==> config.mk <==
export PLATFORM = asap7
export DESIGN_NAME = stop_wait_arbiter
export DESIGN_NICKNAME = d
export VERILOG_FILES = /design/src/rtl/stop_wait_arbiter.sv
export SDC_FILE = /design/constraint.sdc
export NUM_CORES = 1
export LEC_CHECK = 0
export BUFFER_PORTS_ARGS = -buffer_cell BUFx4_ASAP7_75t_R
export CAP_MARGIN = 20
export CORE_MARGIN = 1.5
export CORE_UTILIZATION = 57
export CORNER = BC
export CTS_BUF_LIST = BUFx8_ASAP7_75t_R BUFx16f_ASAP7_75t_R
export DETAILED_ROUTE_END_ITERATION = 8
export GPL_TIMING_DRIVEN = 0
export PLACE_DENSITY = 0.85
export REMOVE_ABC_BUFFERS = 1
export SKIP_LAST_GASP = 1
export SLEW_MARGIN = 15
export SYNTH_ARGS = -nofsm -noshare
export SYNTH_HDL_FRONTEND = slang
export SYNTH_SLANG_ARGS = --single-unit
export TNS_END_PERCENT = 50
==> constraint.sdc <==
# times in ps, capacitances in fF
create_clock -name clk -period 470 [get_ports clk]
set_input_delay 23.5 -clock clk [delete_from_list [all_inputs] [get_ports clk]]
set_output_delay 23.5 -clock clk [all_outputs]
set_load 2 [all_outputs]
==> src/rtl/stop_wait_arbiter.sv <==
// Round-robin arbiter granting one requester at a time to a stop-and-wait resource.
// Optional WAIT-state abort is built when STOP_WAIT_ARB_TIMEOUT_EN is defined.
module stop_wait_arbiter #(
  parameter int unsigned NUM_REQ        = 4,
  parameter int unsigned TIMEOUT_CYCLES = 255
) (
  input  logic                       clk,
  input  logic                       rst,
  input  logic [NUM_REQ-1:0]         req,
  output logic [NUM_REQ-1:0]         grant,
  output logic [$clog2(NUM_REQ)-1:0] grant_id,
  output logic                       start,
  input  logic                       done,
  output logic                       busy,
  output logic                       timeout
);

  localparam int unsigned ID_W = $clog2(NUM_REQ);
  localparam logic [NUM_REQ-1:0] GRANT_ONE = NUM_REQ'(1);
  localparam logic [ID_W-1:0]    LAST_IDX  = ID_W'(NUM_REQ - 1);

  typedef enum logic [1:0] {
    IDLE  = 2'd0,
    ISSUE = 2'd1,
    WAIT  = 2'd2
  } state_t;

  state_t          state;
  logic [ID_W-1:0] last_id;
  logic [ID_W-1:0] pick_id;
  logic            pick_found;
  logic            wait_expired;

  // Rotating priority search: first set req bit after last_id, wrapping to 0.
  always_comb begin
    int unsigned idx;
    pick_found = 1'b0;
    pick_id    = '0;
    idx        = 0;
    for (int unsigned i = 1; i <= NUM_REQ; i++) begin
      idx = (32'(last_id) + i) % NUM_REQ;
      if (!pick_found && req[idx]) begin
        pick_found = 1'b1;
        pick_id    = ID_W'(idx);
      end
    end
  end

  always_ff @(posedge clk) begin
    if (rst) begin
      state    <= IDLE;
      grant    <= '0;
      grant_id <= '0;
      start    <= 1'b0;
      busy     <= 1'b0;
      last_id  <= LAST_IDX;
    end else begin
      start <= 1'b0;
      case (state)
        IDLE: begin
          if (pick_found) begin
            state    <= ISSUE;
            grant    <= GRANT_ONE << pick_id;
            grant_id <= pick_id;
            start    <= 1'b1;
            busy     <= 1'b1;
          end
        end
        ISSUE: begin
          state <= WAIT;
        end
        WAIT: begin
          // done and an expiring counter both release the grant; done has priority for timeout
          if (done || wait_expired) begin
            state   <= IDLE;
            grant   <= '0;
            busy    <= 1'b0;
            last_id <= grant_id;
          end
        end
        default: begin
          state <= IDLE;
          grant <= '0;
          busy  <= 1'b0;
        end
      endcase
    end
  end

`ifdef STOP_WAIT_ARB_TIMEOUT_EN
  localparam int unsigned CNT_W = 16;
  localparam logic [CNT_W-1:0] CNT_LAST = CNT_W'(TIMEOUT_CYCLES - 1);

  logic [CNT_W-1:0] wait_cnt;

  // Counts WAIT cycles; expires at the end of the TIMEOUT_CYCLES-th one.
  always_ff @(posedge clk) begin
    if (rst) begin
      wait_cnt <= '0;
      timeout  <= 1'b0;
    end else begin
      timeout <= (state == WAIT) && !done && wait_expired;
      if (state == ISSUE) begin
        wait_cnt <= '0;
      end else if (state == WAIT) begin
        wait_cnt <= wait_cnt + CNT_W'(1);
      end
    end
  end

  assign wait_expired = (wait_cnt == CNT_LAST);
`else
  assign wait_expired = 1'b0;
  assign timeout      = 1'b0;
`endif

  // Structural invariants of the grant outputs.
  a_param_range: assert property (@(posedge clk)
    (NUM_REQ >= 2) && (NUM_REQ <= 16) && (TIMEOUT_CYCLES >= 1) && (TIMEOUT_CYCLES <= 65535));
  a_grant_onehot: assert property (@(posedge clk) disable iff (rst) $onehot0(grant));
  a_busy_grant:   assert property (@(posedge clk) disable iff (rst) busy == (grant != '0));
  a_start_busy:   assert property (@(posedge clk) disable iff (rst) start |-> busy);

endmodule
==> asap7_excerpts/config.mk <==
# Some lines of asap7/config.mk
# A value set with ?= is a default, which the design's own settings replace.
export DONT_USE_CELLS          = *x1p*_ASAP7* *xp*_ASAP7*
export DONT_USE_CELLS          += SDF* ICG*
export PLACE_DENSITY ?= 0.60
export MIN_ROUTING_LAYER       ?= M2
export MIN_CLK_ROUTING_LAYER   ?= M4
export MAX_ROUTING_LAYER       ?= M7
==> asap7_excerpts/tech.lef <==
# Some lines of asap7/lef/asap7_tech_1x_201209.lef
LAYER M2
  TYPE ROUTING ;
  DIRECTION HORIZONTAL ;
  WIDTH 0.018 ;
  PITCH 0.045 0.036 ;
END M2
LAYER M3
  TYPE ROUTING ;
  DIRECTION VERTICAL ;
  PITCH 0.036 ;
  WIDTH 0.018 ;
END M3
LAYER M4
  TYPE ROUTING ;
  DIRECTION HORIZONTAL ;
  PITCH 0.048 ;
  WIDTH 0.024 ;
END M4
LAYER M5
  TYPE ROUTING ;
  DIRECTION VERTICAL ;
  PITCH 0.048 ;
  WIDTH 0.024 ;
END M5
LAYER M6
  TYPE ROUTING ;
  DIRECTION HORIZONTAL ;
  PITCH 0.064 ;
  WIDTH 0.032 ;
END M6
LAYER M7
  TYPE ROUTING ;
  DIRECTION VERTICAL ;
  PITCH 0.064 ;
  WIDTH 0.032 ;
  TYPE ROUTING ;
  DIRECTION VERTICAL ;
END M7
# Some lines of asap7/lef/asap7sc7p5t_28_R_1x_220121a.lef
SITE asap7sc7p5t
  CLASS CORE ;
  SIZE 0.054 BY 0.270 ;
END asap7sc7p5t
==> asap7_excerpts/setRC.tcl <==
# Some lines of asap7/setRC.tcl
# Resistance in kohm and capacitance in fF, per um of wire. Final timing uses extracted values instead.
set_layer_rc -layer M2 -resistance 4.62311E-02 -capacitance 1.84542E-01
set_layer_rc -layer M3 -resistance 3.63251E-02 -capacitance 1.53955E-01
set_layer_rc -layer M4 -resistance 2.03083E-02 -capacitance 1.89434E-01
set_layer_rc -layer M5 -resistance 1.93005E-02 -capacitance 1.71593E-01
set_layer_rc -layer M6 -resistance 1.18619E-02 -capacitance 1.76146E-01
set_layer_rc -layer M7 -resistance 1.25311E-02 -capacitance 1.47030E-01
set_wire_rc -signal -resistance 3.23151E-02 -capacitance 1.73323E-01
set_wire_rc -clock -resistance 5.13971E-02 -capacitance 1.44549E-01
==> asap7_excerpts/cells.lib <==
/* Parts of the Liberty data used for synthesis and timing (excerpt, values as in the source).
   Cells: for some kinds of gate, the type with the most instances after synthesis of run 1. It also
   covers part of the worst setup path after synthesis of run 1. Some of that path's arcs have their
   delay table, with only the index points near the path's slews and loads. Where several tables fit
   an arc's edges, the slowest sets its delay; tables that set no delay on this path are left out.
   All files have the units and conditions of the first. Everything else is left out. */
/* asap7/lib/NLDM/asap7sc7p5t_AO_RVT_FF_nldm_211120.lib.gz */
library (asap7sc7p5t_AO_RVT_FF_nldm_211120) {
  delay_model : table_lookup;
  capacitive_load_unit (1,ff);
  leakage_power_unit : "1pW";
  time_unit : "1ps";
  voltage_unit : "1V";
  nom_temperature : 0;
  nom_voltage : 0.77;
  operating_conditions (PVT_0P77V_0C) {
    process : 1;
    temperature : 0;
    voltage : 0.77;
  }
  lu_table_template (delay_template_7x7_x1) {
    variable_1 : input_net_transition;
    variable_2 : total_output_net_capacitance;
  }
  cell (AO21x1_ASAP7_75t_R) {
    area : 0.08748;
    leakage_power () {
      value : 82.0151;
    }
    pin (Y) {
      direction : output;
      function : "(A1 * A2) + (B)";
    }
    pin (A1) {
      direction : input;
      capacitance : 0.620008;
    }
    pin (A2) {
      direction : input;
      capacitance : 0.634173;
    }
    pin (B) {
      direction : input;
      capacitance : 0.634463;
    }
  }
  cell (AO221x2_ASAP7_75t_R) {
    area : 0.16038;
    pin (Y) {
      direction : output;
      function : "(A1 * A2) + (B1 * B2) + (C)";
      timing () {
        related_pin : "C";
        timing_sense : positive_unate;
        timing_type : combinational;
        when : "(A1 * !A2 * B1 * !B2)";
        cell_fall (delay_template_7x7_x1) {
          index_1 ("5, 10");
          index_2 ("2.88, 5.76, 11.52");
          values ( \
            "28.5583, 33.2913, 41.2124", \
            "29.6882, 34.4328, 42.3714" \
          );
        }
      }
    }
    pin (A1) {
      direction : input;
      capacitance : 0.523944;
    }
    pin (A2) {
      direction : input;
      capacitance : 0.489429;
    }
    pin (B1) {
      direction : input;
      capacitance : 0.570629;
    }
    pin (B2) {
      direction : input;
      capacitance : 0.537131;
    }
    pin (C) {
      direction : input;
      capacitance : 0.533998;
    }
  }
  cell (AOI21x1_ASAP7_75t_R) {
    area : 0.11664;
    pin (Y) {
      direction : output;
      function : "(!A1 * !B) + (!A2 * !B)";
      timing () {
        related_pin : "A1";
        timing_sense : negative_unate;
        timing_type : combinational;
        cell_rise (delay_template_7x7_x1) {
          index_1 ("5, 10, 20");
          index_2 ("0.36, 0.72");
          values ( \
            "5.96814, 7.00437", \
            "6.90835, 8.06032", \
            "8.19471, 9.52115" \
          );
        }
      }
    }
    pin (A1) {
      direction : input;
      capacitance : 1.23979;
    }
    pin (A2) {
      direction : input;
      capacitance : 1.08977;
    }
    pin (B) {
      direction : input;
      capacitance : 1.24162;
    }
  }
}
/* asap7/lib/NLDM/asap7sc7p5t_INVBUF_RVT_FF_nldm_220122.lib.gz */
library (asap7sc7p5t_INVBUF_RVT_FF_nldm_211120) {
  lu_table_template (delay_template_7x7_x1) {
    variable_1 : input_net_transition;
    variable_2 : total_output_net_capacitance;
  }
  cell (INVx1_ASAP7_75t_R) {
    area : 0.04374;
    leakage_power () {
      value : 32.6162;
    }
    pin (Y) {
      direction : output;
      function : "!A";
    }
    pin (A) {
      direction : input;
      capacitance : 0.683716;
    }
  }
  cell (INVx2_ASAP7_75t_R) {
    area : 0.05832;
    pin (Y) {
      direction : output;
      function : "!A";
      timing () {
        related_pin : "A";
        timing_sense : negative_unate;
        timing_type : combinational;
        cell_fall (delay_template_7x7_x1) {
          index_1 ("20, 40");
          index_2 ("1.44, 2.88");
          values ( \
            "7.02784, 9.84565", \
            "8.81972, 12.6278" \
          );
        }
      }
    }
    pin (A) {
      direction : input;
      capacitance : 1.32045;
    }
  }
}
/* asap7/lib/NLDM/asap7sc7p5t_OA_RVT_FF_nldm_211120.lib.gz */
library (asap7sc7p5t_OA_RVT_FF_nldm_211120) {
  lu_table_template (delay_template_7x7_x1) {
    variable_1 : input_net_transition;
    variable_2 : total_output_net_capacitance;
  }
  cell (OA211x2_ASAP7_75t_R) {
    area : 0.11664;
    pin (Y) {
      direction : output;
      function : "(A1 * B * C) + (A2 * B * C)";
      timing () {
        related_pin : "C";
        timing_sense : positive_unate;
        timing_type : combinational;
        when : "(A1 * A2 * B)";
        cell_fall (delay_template_7x7_x1) {
          index_1 ("10, 20, 40");
          index_2 ("1.44, 2.88, 5.76");
          values ( \
            "28.6706, 31.5883, 36.2155", \
            "31.9513, 34.8739, 39.486", \
            "39.046, 41.9706, 46.5695" \
          );
        }
      }
    }
    pin (A1) {
      direction : input;
      capacitance : 0.541166;
    }
    pin (A2) {
      direction : input;
      capacitance : 0.570419;
    }
    pin (B) {
      direction : input;
      capacitance : 0.437017;
    }
    pin (C) {
      direction : input;
      capacitance : 0.447261;
    }
  }
  cell (OA21x2_ASAP7_75t_R) {
    area : 0.10206;
    leakage_power () {
      value : 118.393;
    }
    pin (Y) {
      direction : output;
      function : "(A1 * B) + (A2 * B)";
    }
    pin (A1) {
      direction : input;
      capacitance : 0.618357;
    }
    pin (A2) {
      direction : input;
      capacitance : 0.64849;
    }
    pin (B) {
      direction : input;
      capacitance : 0.636321;
    }
  }
}
/* asap7/lib/NLDM/asap7sc7p5t_SIMPLE_RVT_FF_nldm_211120.lib.gz */
library (asap7sc7p5t_SIMPLE_RVT_FF_nldm_250407) {
  lu_table_template (delay_template_7x7) {
    variable_1 : input_net_transition;
    variable_2 : total_output_net_capacitance;
  }
  cell (AND3x1_ASAP7_75t_R) {
    area : 0.08748;
    cell_leakage_power : 64.4823;
    leakage_power () {
      value : 64.4823;
    }
    pin (Y) {
      direction : output;
      function : "(A * B * C)";
    }
    pin (A) {
      direction : input;
      capacitance : 0.653322;
    }
    pin (B) {
      direction : input;
      capacitance : 0.612447;
    }
    pin (C) {
      direction : input;
      capacitance : 0.645417;
    }
  }
  cell (OR4x1_ASAP7_75t_R) {
    area : 0.10206;
    pin (Y) {
      direction : output;
      function : "(A) + (B) + (C) + (D)";
      timing () {
        related_pin : "D";
        timing_sense : positive_unate;
        timing_type : combinational;
        cell_fall (delay_template_7x7) {
          index_1 ("10, 20");
          index_2 ("0.72, 1.44, 2.88");
          values ( \
            "26.2724, 29.148, 33.85", \
            "27.7786, 30.6621, 35.3639" \
          );
        }
      }
    }
    pin (A) {
      direction : input;
      capacitance : 0.65693;
    }
    pin (B) {
      direction : input;
      capacitance : 0.613645;
    }
    pin (C) {
      direction : input;
      capacitance : 0.612334;
    }
    pin (D) {
      direction : input;
      capacitance : 0.630443;
    }
  }
}
/* asap7/lib/NLDM/asap7sc7p5t_SEQ_RVT_FF_nldm_220123.lib */
library (asap7sc7p5t_SEQ_RVT_FF_nldm_220123) {
  lu_table_template (delay_template_7x7) {
    variable_1 : input_net_transition;
    variable_2 : total_output_net_capacitance;
  }
  cell (DFFHQNx1_ASAP7_75t_R) {
    area : 0.2916;
    leakage_power () {
      value : 150.698;
    }
    pin (QN) {
      direction : output;
      function : "IQN";
      timing () {
        related_pin : "CLK";
        timing_sense : non_unate;
        timing_type : rising_edge;
        cell_rise (delay_template_7x7) {
          index_1 ("5, 10");
          index_2 ("1.44, 2.88, 5.76, 11.52");
          values ( \
            "37.0862, 42.5329, 51.6495, 67.6078", \
            "38.6193, 44.0722, 53.2093, 69.1807" \
          );
        }
      }
    }
    pin (CLK) {
      direction : input;
      capacitance : 0.52201;
    }
    pin (D) {
      direction : input;
      capacitance : 0.62135;
    }
    ff (IQN,IQNN) {
      clocked_on : "CLK";
      next_state : "!D";
    }
  }
}
# Cells and area after synthesis of run 1, for the excerpt's cell types
[synth_cells_by_type] cell_type="INVx1" count=16 total_area_um2=0.700
[synth_cells_by_type] cell_type="DFFHQNx1" count=12 total_area_um2=3.499
[synth_cells_by_type] cell_type="AND3x1" count=6 total_area_um2=0.525
[synth_cells_by_type] cell_type="OA21x2" count=4 total_area_um2=0.408
[synth_cells_by_type] cell_type="AO21x1" count=4 total_area_um2=0.350
[synth_cells_by_type] cell_type="AOI21x1" count=2 total_area_um2=0.233
[synth_cells_by_type] cell_type="AO221x2" count=1 total_area_um2=0.160
[synth_cells_by_type] cell_type="OA211x2" count=1 total_area_um2=0.117
[synth_cells_by_type] cell_type="OR4x1" count=1 total_area_um2=0.102
[synth_cells_by_type] cell_type="INVx2" count=1 total_area_um2=0.058
[synth_cells_by_type] cell_type="types not in the excerpt (17)" count=35 total_area_um2=3.922
[synth_cells_by_type] cell_type="all cells" count=83 total_area_um2=10.075

# Cell delays on the worst setup path before layout of run 1
# Ideal clock, no wire load.
[synth_path_start] path_type="reg-to-reg" launch_clock_arrival_ps=0.0
[synth_arcs] cell_type="DFFHQNx1" pins="CLK to QN" edge_in_out="rise to rise" input_transition_ps=0.0 load_cap_fF=3.52 cell_delay_ps=43.0
[synth_arcs] cell_type="INVx2" pins="A to Y" edge_in_out="rise to fall" input_transition_ps=29.5 load_cap_fF=2.86 cell_delay_ps=11.1
[synth_arcs] cell_type="OA211x2" pins="C to Y" edge_in_out="fall to fall" input_transition_ps=13.6 load_cap_fF=0.53 cell_delay_ps=28.0
[synth_arcs] cell_type="AO221x2" pins="C to Y" edge_in_out="fall to fall" input_transition_ps=9.0 load_cap_fF=3.55 cell_delay_ps=30.6
[synth_arcs] cell_type="OR4x1" pins="D to Y" edge_in_out="fall to fall" input_transition_ps=15.8 load_cap_fF=1.24 cell_delay_ps=29.2
[synth_arcs] cell_type="AOI21x1" pins="A1 to Y" edge_in_out="fall to rise" input_transition_ps=12.6 load_cap_fF=0.62 cell_delay_ps=8.1
[synth_capture] arrival_time_ps=150.1 t_required_ps=455.3 path_slack_ps=305.3

==> results of run 1 <==
-- state kept, by name, summed over array words and instances (netlist names) --
register,cells
start,1
busy,1
last_id,2
grant_id,2
grant,4
state,2
-- critical path, stage by stage, from the launching register on --
cell and delay [ps]:
DFFHQNx1_ASAP7_75t_R 48, INVx2_ASAP7_75t_R 13, OA211x2_ASAP7_75t_R 29, AO221x2_ASAP7_75t_R 32, OR4x1_ASAP7_75t_R 31, AOI21x1_ASAP7_75t_R 10
-- metal layers --
metal	routed length (microns)	up-vias	part of all wire
M7	0	-	0
M6	0	0	0
M5	9	0	0.044
M4	22	15	0.11
M3	99	48	0.49
M2	73	415	0.36
M1	-	309	-
-- where the power goes --
group          internal, W  switching (W)  leakage [nW]
combinational    0.0000145      0.0000142          4.95
sequential       0.0000439     0.00000410          1.87
clock            0.0000383      0.0000149         0.609
total            0.0000967      0.0000332          7.42
-- metrics by stage --
stage	hold WS, ps	instance area, sq um	util	setup WS, ps
after floorplan	18.2	9.71	-	305
after global placement	39.5	12.0	0.713	298
after detailed placement	40.0	12.0	0.713	298
after CTS	6.14	12.7	0.755	298
after global routing	6.56	12.7	0.755	294
final	5.97	12.7	0.755	297
-- Yosys cell counts, drive strengths merged --
cell type,number
AOI221,2
AOI21,2
AO221,2
AO22,3
NAND2,4
AOI211,1
DFFHQN,12
OA211,1
AND3,6
NOR2,4
AND2,4
OR4,2
BUF,4
AND4,2
OR3,2
OA21,4
AO21,4
INV,17
TIELO,1
OAI22,1
AND5,2
OR2,2
NAND3,1
-- worst paths after layout --
path | from | end | slack, ps | depth (start not counted)
max | last_id[1] | grant[2] | 297 | 5
min | rst | grant_id[0] | 6 | 2
max reg2reg | last_id[1] | grant[2] | 297 | 5
min reg2reg | grant_id[1] | grant_id[1] | 42 | 1
-- cell type report --
cell class	instances	area (sq um)	share of cell area
clock buffer	4	0.700	0.0550
inverter	17	0.758	0.0596
multi-input combinational	49	5.41	0.425
sequential	12	3.50	0.275
tap	30	0.875	0.0688
tie	1	0.0437	0.00344
timing repair buffer	14	1.43	0.112
-- cell families after synthesis --
group	synth area share
buffers and inverters	0.111
other	0.00434
flip-flops	0.347
AO/OA/AOI/OAI	0.252
AND/OR/NAND/NOR	0.285
==> reports/qor.txt, run 1 <==
=====================================================================================
Run status                                                               finished clean
Worst skew pair latency                                                         33 ps
HPWL Detailed                                                             144 microns
Synth Warn #                                                                        1
Library cells used by synthesis                                                    27
Cts repair resizes                                                                  0
Worst hold path type                                                           in2reg
M3 GRT Util                                                                     0.106
Fraction of synthesized cell area taken by the top area cell type               0.347
# DRC                                                                               0
# placed instances                                                                123
Minimum clock period                                                           173 ps
Post-Route Setup TNS                                                             0 ps
Share of the yosys chip area belonging to registers                             0.347
Data required time of the critical path                                        493 ps
Height of the chip                                                       7.20 microns
FILL cells                                                                         95
Via-to-Cell Ratio                                                                6.20
M4 Usage GRT                                                                   0.0221
Synthesized area per cell                                                 0.121 sq um
Commonest non-fill, non-tap cells in the layout                          INVx1_ASAP7_75t_R, BUFx4_ASAP7_75t_R, DFFHQNx1_ASAP7_75t_R, AND3x1_ASAP7_75t_R
Worst rel slew slack                                                            0.760
FMAX                                                                         5780 MHz
Layout cell share with drive strength beyond 1                                  0.340
Number of setup buffers added after CTS                                             0
Detailed-route via count                                                          787
First-pass iteration count of the detailed router                                   2
Die ar.                                                                    51.9 sq um
Worst Setup End Kind                                                             flop
Mapped Area                                                                10.1 sq um
Total global routing overflow                                                       0
Top cell type by total area after synthesis                              DFFHQNx1_ASAP7_75t_R
Setup skew after layout                                                      0.952 ps
Final Wtd Congestion                                                            0.494
Core region area                                                           16.8 sq um
H-tree Lvls                                                                         1
Violation count after the first detailed-route iteration                           55
Synthesized netlist cell count                                                     83
Aggregate global-route resource usage                                          0.0521
Syn-to-layout area delta                                                        26.2%
Number of global-route vias before repair                                         775
M2 Usage GRT                                                                    0.102
Total power density per cell area                                        10200 nW/um^2
CP Max Fanout                                                                       5
Remaining antenna violation count                                                   0
CTS clk-pin slew, worst paths                                                    9 ps
RSZ-0062 raised after global routing                                               no
Count of final setup violators                                                      0
Peak supply drop                                                              2620 uV
Count of non-filler cells in the finished layout                                  127
Most frequent standard cell in the layout excluding fill and tap cells   INVx1_ASAP7_75t_R
Total chip power                                                           0.000130 W
Number of top-level design ports                                                   16
Number of rows created at floorplan                                                15
Routed WL per cell                                                       1.61 microns
CTS tree                                                                         done
Max-Cap Viols                                                                       0
Count of hold-fix buffers inserted at cts                                           0
Pins over their slew limit                                                          0
Horiz. Die Dim                                                           7.20 microns
Final period utilization                                                        0.368
Element type at the critical path start                                          flop
Final Routed Wirelength                                                   204 microns
Root buffer cell                                                         BUFx8_ASAP7_75t_R
Starting density of the core                                                    0.598
Crit path kind                                                                reg2reg
Actual transition at the worst max-transition pin                             76.9 ps
Buffers from clock root to sink, at most                                            2
Highest-utilization routing layer at the global route stage                        M3
Arrival time reported for the critical path endpoint                           195 ps
Largest cells by area after synthesis                                    DFFHQNx1_ASAP7_75t_R, INVx1_ASAP7_75t_R, AND3x1_ASAP7_75t_R, AOI221x1_ASAP7_75t_R, OA21x2_ASAP7_75t_R
Flip-flop and latch count after synthesis                                          12
Total leakage power                                                           7.42 nW
Maximum number of pins on one net before global-route repair                       14
Final net count                                                                   105
Total CTS buffers                                                                   3
Total number of clock tree sinks                                                   12
Number of buffers added on ports                                                   14
First-pass GRT wire length                                                338 microns
Antenna cells                                                                       0
Final Hold Fails                                                                    0
=====================================================================================
Power figures use the tool's default switching activity.
==> run 2: changes to the inputs <==
Settings changed: ABC_AREA set to 1, CORE_UTILIZATION 57 to 56, PLACE_DENSITY 0.85 to 0.82.
Clock period 470 ps to 160 ps, I/O delays scaled along.
==> reports/qor.txt, run 2 <==
=====================================================================================
Run status                                                               complete, but fails checks
Failing checks                                                           negative hold slack, negative setup slack
FMAX                                                                         5080 MHz
Peak supply drop                                                             12700 uV
Layout cell share with drive strength beyond 1                                  0.427
Remaining antenna violation count                                                   0
# DRC                                                                               0
Final Routed Wirelength                                                   199 microns
Async SR Flop Fraction                                                              0
CTS clk-pin slew, worst paths                                                    9 ps
Element type at the critical path start                                          flop
Worst skew pair latency                                                         33 ps
Worst-case hold slack                                                        -8.50 ps
Highest-delay cell along the critical path                               DFFHQNx2_ASAP7_75t_R
Data required time of the critical path                                        183 ps
Area taken by multi-input logic gates                                      7.79 sq um
Core region area                                                           21.8 sq um
Synth Warn #                                                                        1
Commonest non-fill, non-tap cells in the layout                          INVx1_ASAP7_75t_R, NAND2x1_ASAP7_75t_R, BUFx4_ASAP7_75t_R, AOI21x1_ASAP7_75t_R, DFFHQNx1_ASAP7_75t_R
Root buffer cell                                                         BUFx8_ASAP7_75t_R
Actual transition at the worst max-transition pin                             42.7 ps
Final Wtd Congestion                                                            0.495
Total CTS buffers                                                                   3
Share of synthesized cell area in and, or, nand and nor gates                   0.391
M3 GRT Util                                                                    0.0875
Number of buffers added on ports                                                   14
Largest cells by area after synthesis                                    DFFHQNx1_ASAP7_75t_R, NAND2x1_ASAP7_75t_R, AOI21x1_ASAP7_75t_R, NAND2x2_ASAP7_75t_R, NOR2x2_ASAP7_75t_R
Number of global-route vias before repair                                         837
Most common cell in the synthesized netlist                              NAND2x1_ASAP7_75t_R
First-pass GRT wire length                                                349 microns
Minimum clock period                                                           197 ps
Post-Layout Inst Area                                                      16.4 sq um
H-tree Lvls                                                                         1
Count of final setup violators                                                      7
Share of the yosys chip area belonging to registers                             0.273
Maximum number of pins on one net before global-route repair                        9
Detailed-route via count                                                          866
First-pass iteration count of the detailed router                                   2
Final period utilization                                                         1.23
Total power density per cell area                                        30600 nW/um^2
Final net count                                                                   139
Library cells used by synthesis                                                    24
Number of rows created at floorplan                                                17
Pins over their slew limit                                                          0
Register bank with the most flops                                               grant
Antenna cells                                                                       0
Most numerous cell types in the synthesized netlist                      NAND2x1_ASAP7_75t_R, INVx1_ASAP7_75t_R, DFFHQNx1_ASAP7_75t_R
Largest family of logic cells by synthesized area                        simple AND/OR/NAND/NOR gates
Most used flip-flop cell after synthesis                                 DFFHQNx1_ASAP7_75t_R
Highest-utilization routing layer at the global route stage                        M2
CP Max Fanout                                                                       6
Final Hold Fails                                                                    6
Placement-stage cell area                                                  14.7 sq um
Starting density of the core                                                    0.588
Reg area                                                                   3.53 sq um
Setup skew after layout                                                       1.04 ps
Post-placement worst setup slack                                             -68.6 ps
Syn-to-layout area delta                                                        28.1%
Die ar.                                                                    60.6 sq um
Max-Cap Viols                                                                       0
Fraction of synthesized cell area taken by the top area cell type               0.273
Synthesized-area fraction occupied by ao, oa, aoi and oai cells                 0.192
Flip-flop and latch count after synthesis                                          12
Buffers from clock root to sink, at most                                            2
Via-to-Cell Ratio                                                                5.25
Height of the chip                                                       7.78 microns
Area share of fa/ha/maj cells after synthesis                                       0
Flip-flop count of the largest register, all copies and words added                 4
Arrival time reported for the critical path endpoint                           220 ps
Aggregate global-route resource usage                                          0.0454
Post-synthesis xor/xnor area fraction                                          0.0137
Worst rel slew slack                                                            0.867
CTS tree                                                                         done
Top cell type by total area after synthesis                              DFFHQNx1_ASAP7_75t_R
RSZ-0062 raised after global routing                                              yes
Synthesized area per cell                                                 0.118 sq um
Total global routing overflow                                                       0
Total leakage power                                                           11.1 nW
Worst hold path type                                                           in2reg
Routed WL per cell                                                       1.21 microns
HPWL Detailed                                                             159 microns
Most frequent standard cell in the layout excluding fill and tap cells   INVx1_ASAP7_75t_R
Crit path kind                                                                reg2reg
Worst Setup End Kind                                                             flop
Delay of the slowest cell on the worst path                                     41 ps
Synthesized netlist cell count                                                    109
Violation count after the first detailed-route iteration                            2
FILL cells                                                                        105
Number of top-level design ports                                                   16
M2 Usage GRT                                                                   0.0875
Total number of clock tree sinks                                                   12
Mapped Area                                                                12.8 sq um
Worst-case setup margin in the final layout                                  -36.8 ps
Crit-path cells                                                          BUFx6f, XOR2x1, BUFx3, AOI21x1, NAND3x1, OAI21x1, BUFx3, NOR3x1, NAND2x1, AOI21x1
Horiz. Die Dim                                                           7.78 microns
M4 Usage GRT                                                                   0.0264
=====================================================================================
[run 2: cell types whose count changed after synthesis, sizes merged, moves of 3 or more]
cell	previous run	this run
OAI21	0	3
AO22	3	0
NAND2	4	26
NOR2	4	12
AND3	6	2
AOI21	2	11
INV	17	23
[run 2: what timing repair did]
action | 4_1_cts | 5_1_grt
pin swaps | 11 | 3
endpoints found under the hold margin | 6 | 6
setup endpoints to repair | 9 | 9
gates resized for setup | 8 | 0
setup buffers | 7 | 1
gates cloned | 0 | 0
[run 2: per-stage QoR]
| step | std cells | total power (W) | utilization | setup TNS (ps) |
|---|---|---|---|---|
| 3_5_place_dp | 153 | 0.000337 | 0.676 | -507 |
| 3_3_place_gp | 153 | 0.000335 | 0.676 | -505 |
| 5_1_grt | 165 | 0.000516 | 0.753 | -249 |
| 2_1_floorplan | 105 | 0.000298 | - | -408 |
| 4_1_cts | 164 | 0.000504 | 0.749 | -203 |
| 6_report | 165 | 0.000502 | 0.753 | -202 |
[run 2: critical path: cells and delay by family, from the launching register on]
kind / cells / cell delay, ps
simple gates: 3 / 33
compound gates: 3 / 32
buf+inv: 3 / 53
flops: 1 / 41
xor+xnor: 1 / 26
[run 2: path summary, 6_finish.rpt]
path / startpoint / endpoint / slack (ps) / cells after the start
hold / removal: rst / grant[3] / -8 / 2
hold reg to reg: grant_id[1] / grant_id[1] / 48 / 2
setup reg to reg: last_id[0] / grant[0] / -37 / 10
setup / recovery: last_id[0] / grant[0] / -37 / 10
[run 2: cell type report]
type,instances,area share
Multi-Input combinational cell,69,0.474
Sequential cell,12,0.215
Tap cell,34,0.0604
Timing Repair Buffer,22,0.137
Inverter,23,0.0684
Tie cell,1,0.00266
Clock buffer,4,0.0426
[run 2: cell families (layout without fill, tap and decap cells)]
group / after synthesis / after routing
buf+inv: 27 / 49
flops: 12 / 12
simple gates: 46 / 46
compound gates: 22 / 22
other cells: 1 / 1
xor+xnor: 1 / 1
[run 2: report_power, final]
group	internal, W	switching, W	leakage (nW)
clock network	0.000112	0.0000414	0.609
registers	0.000141	0.00000879	1.91
logic	0.0000858	0.000113	8.54
total	0.000339	0.000163	11.1
[run 2: metal layers]
layer,routed length [microns],vias up
M1,-,367
M2,72,462
M6,0,0
M3,98,25
M5,11,0
M7,0,-
M4,16,12
==> run 3: changes to the inputs <==
Settings changed: BUFFER_PORTS_ARGS -buffer_cell BUFx4_ASAP7_75t_R to not set, CORE_MARGIN 1.5 to not set, CORE_UTILIZATION 56 to 60, DONT_BUFFER_PORTS set to 1, PLACE_DENSITY 0.82 to 0.8.
==> reports/qor.txt, run 3 (synthesis results as in run 2) <==
=====================================================================================
Run status                                                               complete, but fails checks
Failing checks                                                           negative hold slack, negative setup slack
Total chip power                                                           0.000469 W
Commonest non-fill, non-tap cells in the layout                          NAND2x1_ASAP7_75t_R, INVx1_ASAP7_75t_R, AOI21x1_ASAP7_75t_R, DFFHQNx1_ASAP7_75t_R, NAND2x2_ASAP7_75t_R
Worst Setup End Kind                                                             flop
First-pass iteration count of the detailed router                                   2
Final net count                                                                   125
Pins over their slew limit                                                          0
Remaining antenna violation count                                                   0
H-tree Lvls                                                                         1
CTS clk-pin slew, worst paths                                                    9 ps
Minimum clock period                                                           195 ps
CP bufs+invs                                                                        3
Antenna cells                                                                       0
Most frequent standard cell in the layout excluding fill and tap cells   NAND2x1_ASAP7_75t_R
Register bank with the most flops                                               grant
Total global routing overflow                                                       0
FMAX                                                                         5120 MHz
Delay of the slowest cell on the worst path                                     40 ps
Max-Cap Viols                                                                       0
Worst rel slew slack                                                            0.862
Final Routed Wirelength                                                   173 microns
Number of buffers added on ports                                                    0
Count of final setup violators                                                      8
Aggregate global-route resource usage                                          0.0558
Post-placement worst setup slack                                             -68.3 ps
Buffers from clock root to sink, at most                                            2
Count of non-filler cells in the finished layout                                  149
Peak supply drop                                                             10900 uV
Worst skew pair latency                                                         32 ps
RSZ-0062 raised after global routing                                              yes
Final period utilization                                                         1.22
Total CTS buffers                                                                   3
CP Max Fanout                                                                       8
First-pass GRT wire length                                                298 microns
# DRC                                                                               0
Final core area utilization                                                     0.741
Data required time of the critical path                                        184 ps
Root buffer cell                                                         BUFx8_ASAP7_75t_R
HPWL Detailed                                                             138 microns
Count of hold-fix buffers inserted at cts                                           4
Worst hold path type                                                           in2reg
Portion of total power attributed to sequential cells                           0.320
Final Wtd Congestion                                                            0.487
Worst-case hold slack                                                        -31.0 ps
Height of the chip                                                       6.62 microns
FILL cells                                                                        103
Number of top-level design ports                                                   16
Total leakage power                                                           9.54 nW
Routed WL per cell                                                       1.16 microns
Actual transition at the worst max-transition pin                             44.3 ps
Horiz. Die Dim                                                           6.62 microns
Placement-stage cell area                                                  13.3 sq um
Switching power                                                            0.000154 W
Setup skew after layout                                                      0.761 ps
# placed instances                                                                137
Maximum number of pins on one net before global-route repair                        9
Sw Ratio                                                                        0.329
Total number of clock tree sinks                                                   12
Worst-case setup margin in the final layout                                  -35.4 ps
Final Hold Fails                                                                    8
Highest-delay cell along the critical path                               DFFHQNx2_ASAP7_75t_R
Arrival time reported for the critical path endpoint                           219 ps
Die ar.                                                                    43.8 sq um
Crit-path cells                                                          BUFx6f, XOR2x1, INVx3, NOR2x2, NOR2x2, NAND2x1, OAI21x1, BUFx3, NOR3x1, NAND2x1, AOI21x1
Number of rows created at floorplan                                                16
CTS tree                                                                         done
Syn-to-layout area delta                                                        14.7%
Internal power contribution                                                0.000315 W
Total power density per cell area                                        31900 nW/um^2
Violation count after the first detailed-route iteration                           18
Post-Layout Inst Area                                                      14.7 sq um
Number of global-route vias before repair                                         743
Part of the total power dissipated in combinational logic                       0.352
Clk network pwr share                                                           0.327
Element type at the critical path start                                          flop
Starting density of the core                                                    0.646
Detailed-route via count                                                          782
Flip-flop count of the largest register, all copies and words added                 4
Core region area                                                           19.8 sq um
Cell family with the largest share of critical-path delay                simple AND/OR/NAND/NOR gates
Layout cell share with drive strength beyond 1                                  0.342
Via-to-Cell Ratio                                                                5.25
Crit path kind                                                                reg2reg
=====================================================================================
==> run 3: cell types whose count changed in the layout (fill, tap and decap cells not counted), sizes merged <==
cell,previous run,this run
BUF,26,12
==> run 3: area by class of cell <==
class | instances | area (sq um) | share of cell area
Multi-Input combinational cell | 69 | 7.67 | 0.522
Sequential cell | 12 | 3.53 | 0.240
Inverter | 23 | 1.12 | 0.0764
Tap cell | 32 | 0.933 | 0.0635
Clock buffer | 4 | 0.700 | 0.0476
Timing Repair Buffer | 8 | 0.700 | 0.0476
Tie cell | 1 | 0.0437 | 0.00298
==> run 3: routing by layer <==
| layer | track usage | vias to the layer above | wire length, microns |
|---|---|---|---|
| M1 | - | 338 | - |
| M2 | 0.117 | 390 | 64 |
| M3 | 0.0973 | 42 | 75 |
| M4 | 0.0402 | 12 | 22 |
| M5 | 0.0221 | 0 | 11 |
| M6 | 0 | 0 | 0 |
| M7 | 0 | - | 0 |
==> run 3: path summary, 6_finish.rpt <==
path                from  depth (start not counted)          end  slack [ps]
max reg2reg   last_id[0]                         11     grant[0]         -35
max           last_id[0]                         11     grant[0]         -35
min                  rst                          1     grant[1]         -31
min reg2reg  grant_id[1]                          2  grant_id[1]          48
==> run 3: power by group through the flow <==
stage | registers [W] | logic (W) | clock network, W
after floorplan | 0.000155 | 0.000143 | 0
after global placement | 0.000155 | 0.000151 | 0
after detailed placement | 0.000156 | 0.000152 | 0
after CTS | 0.000150 | 0.000165 | 0.000155
after global routing | 0.000151 | 0.000174 | 0.000159
final | 0.000150 | 0.000165 | 0.000154
==> run 3: per-stage QoR <==
stage	hold slack (ps)	TNS, ps
6_report	-31.0	-213
5_1_grt	-31.3	-272
4_1_cts	-31.0	-214
3_5_place_dp	3.43	-514
3_3_place_gp	3.46	-500
2_1_floorplan	2.73	-408
==> run 3: what timing repair did <==
action	in CTS	in global routing
resized for setup	3	0
setup endpoints to repair	9	9
endpoints found under the hold margin	12	8
setup buffers	3	1
pin swaps	9	5
gates cloned	0	0
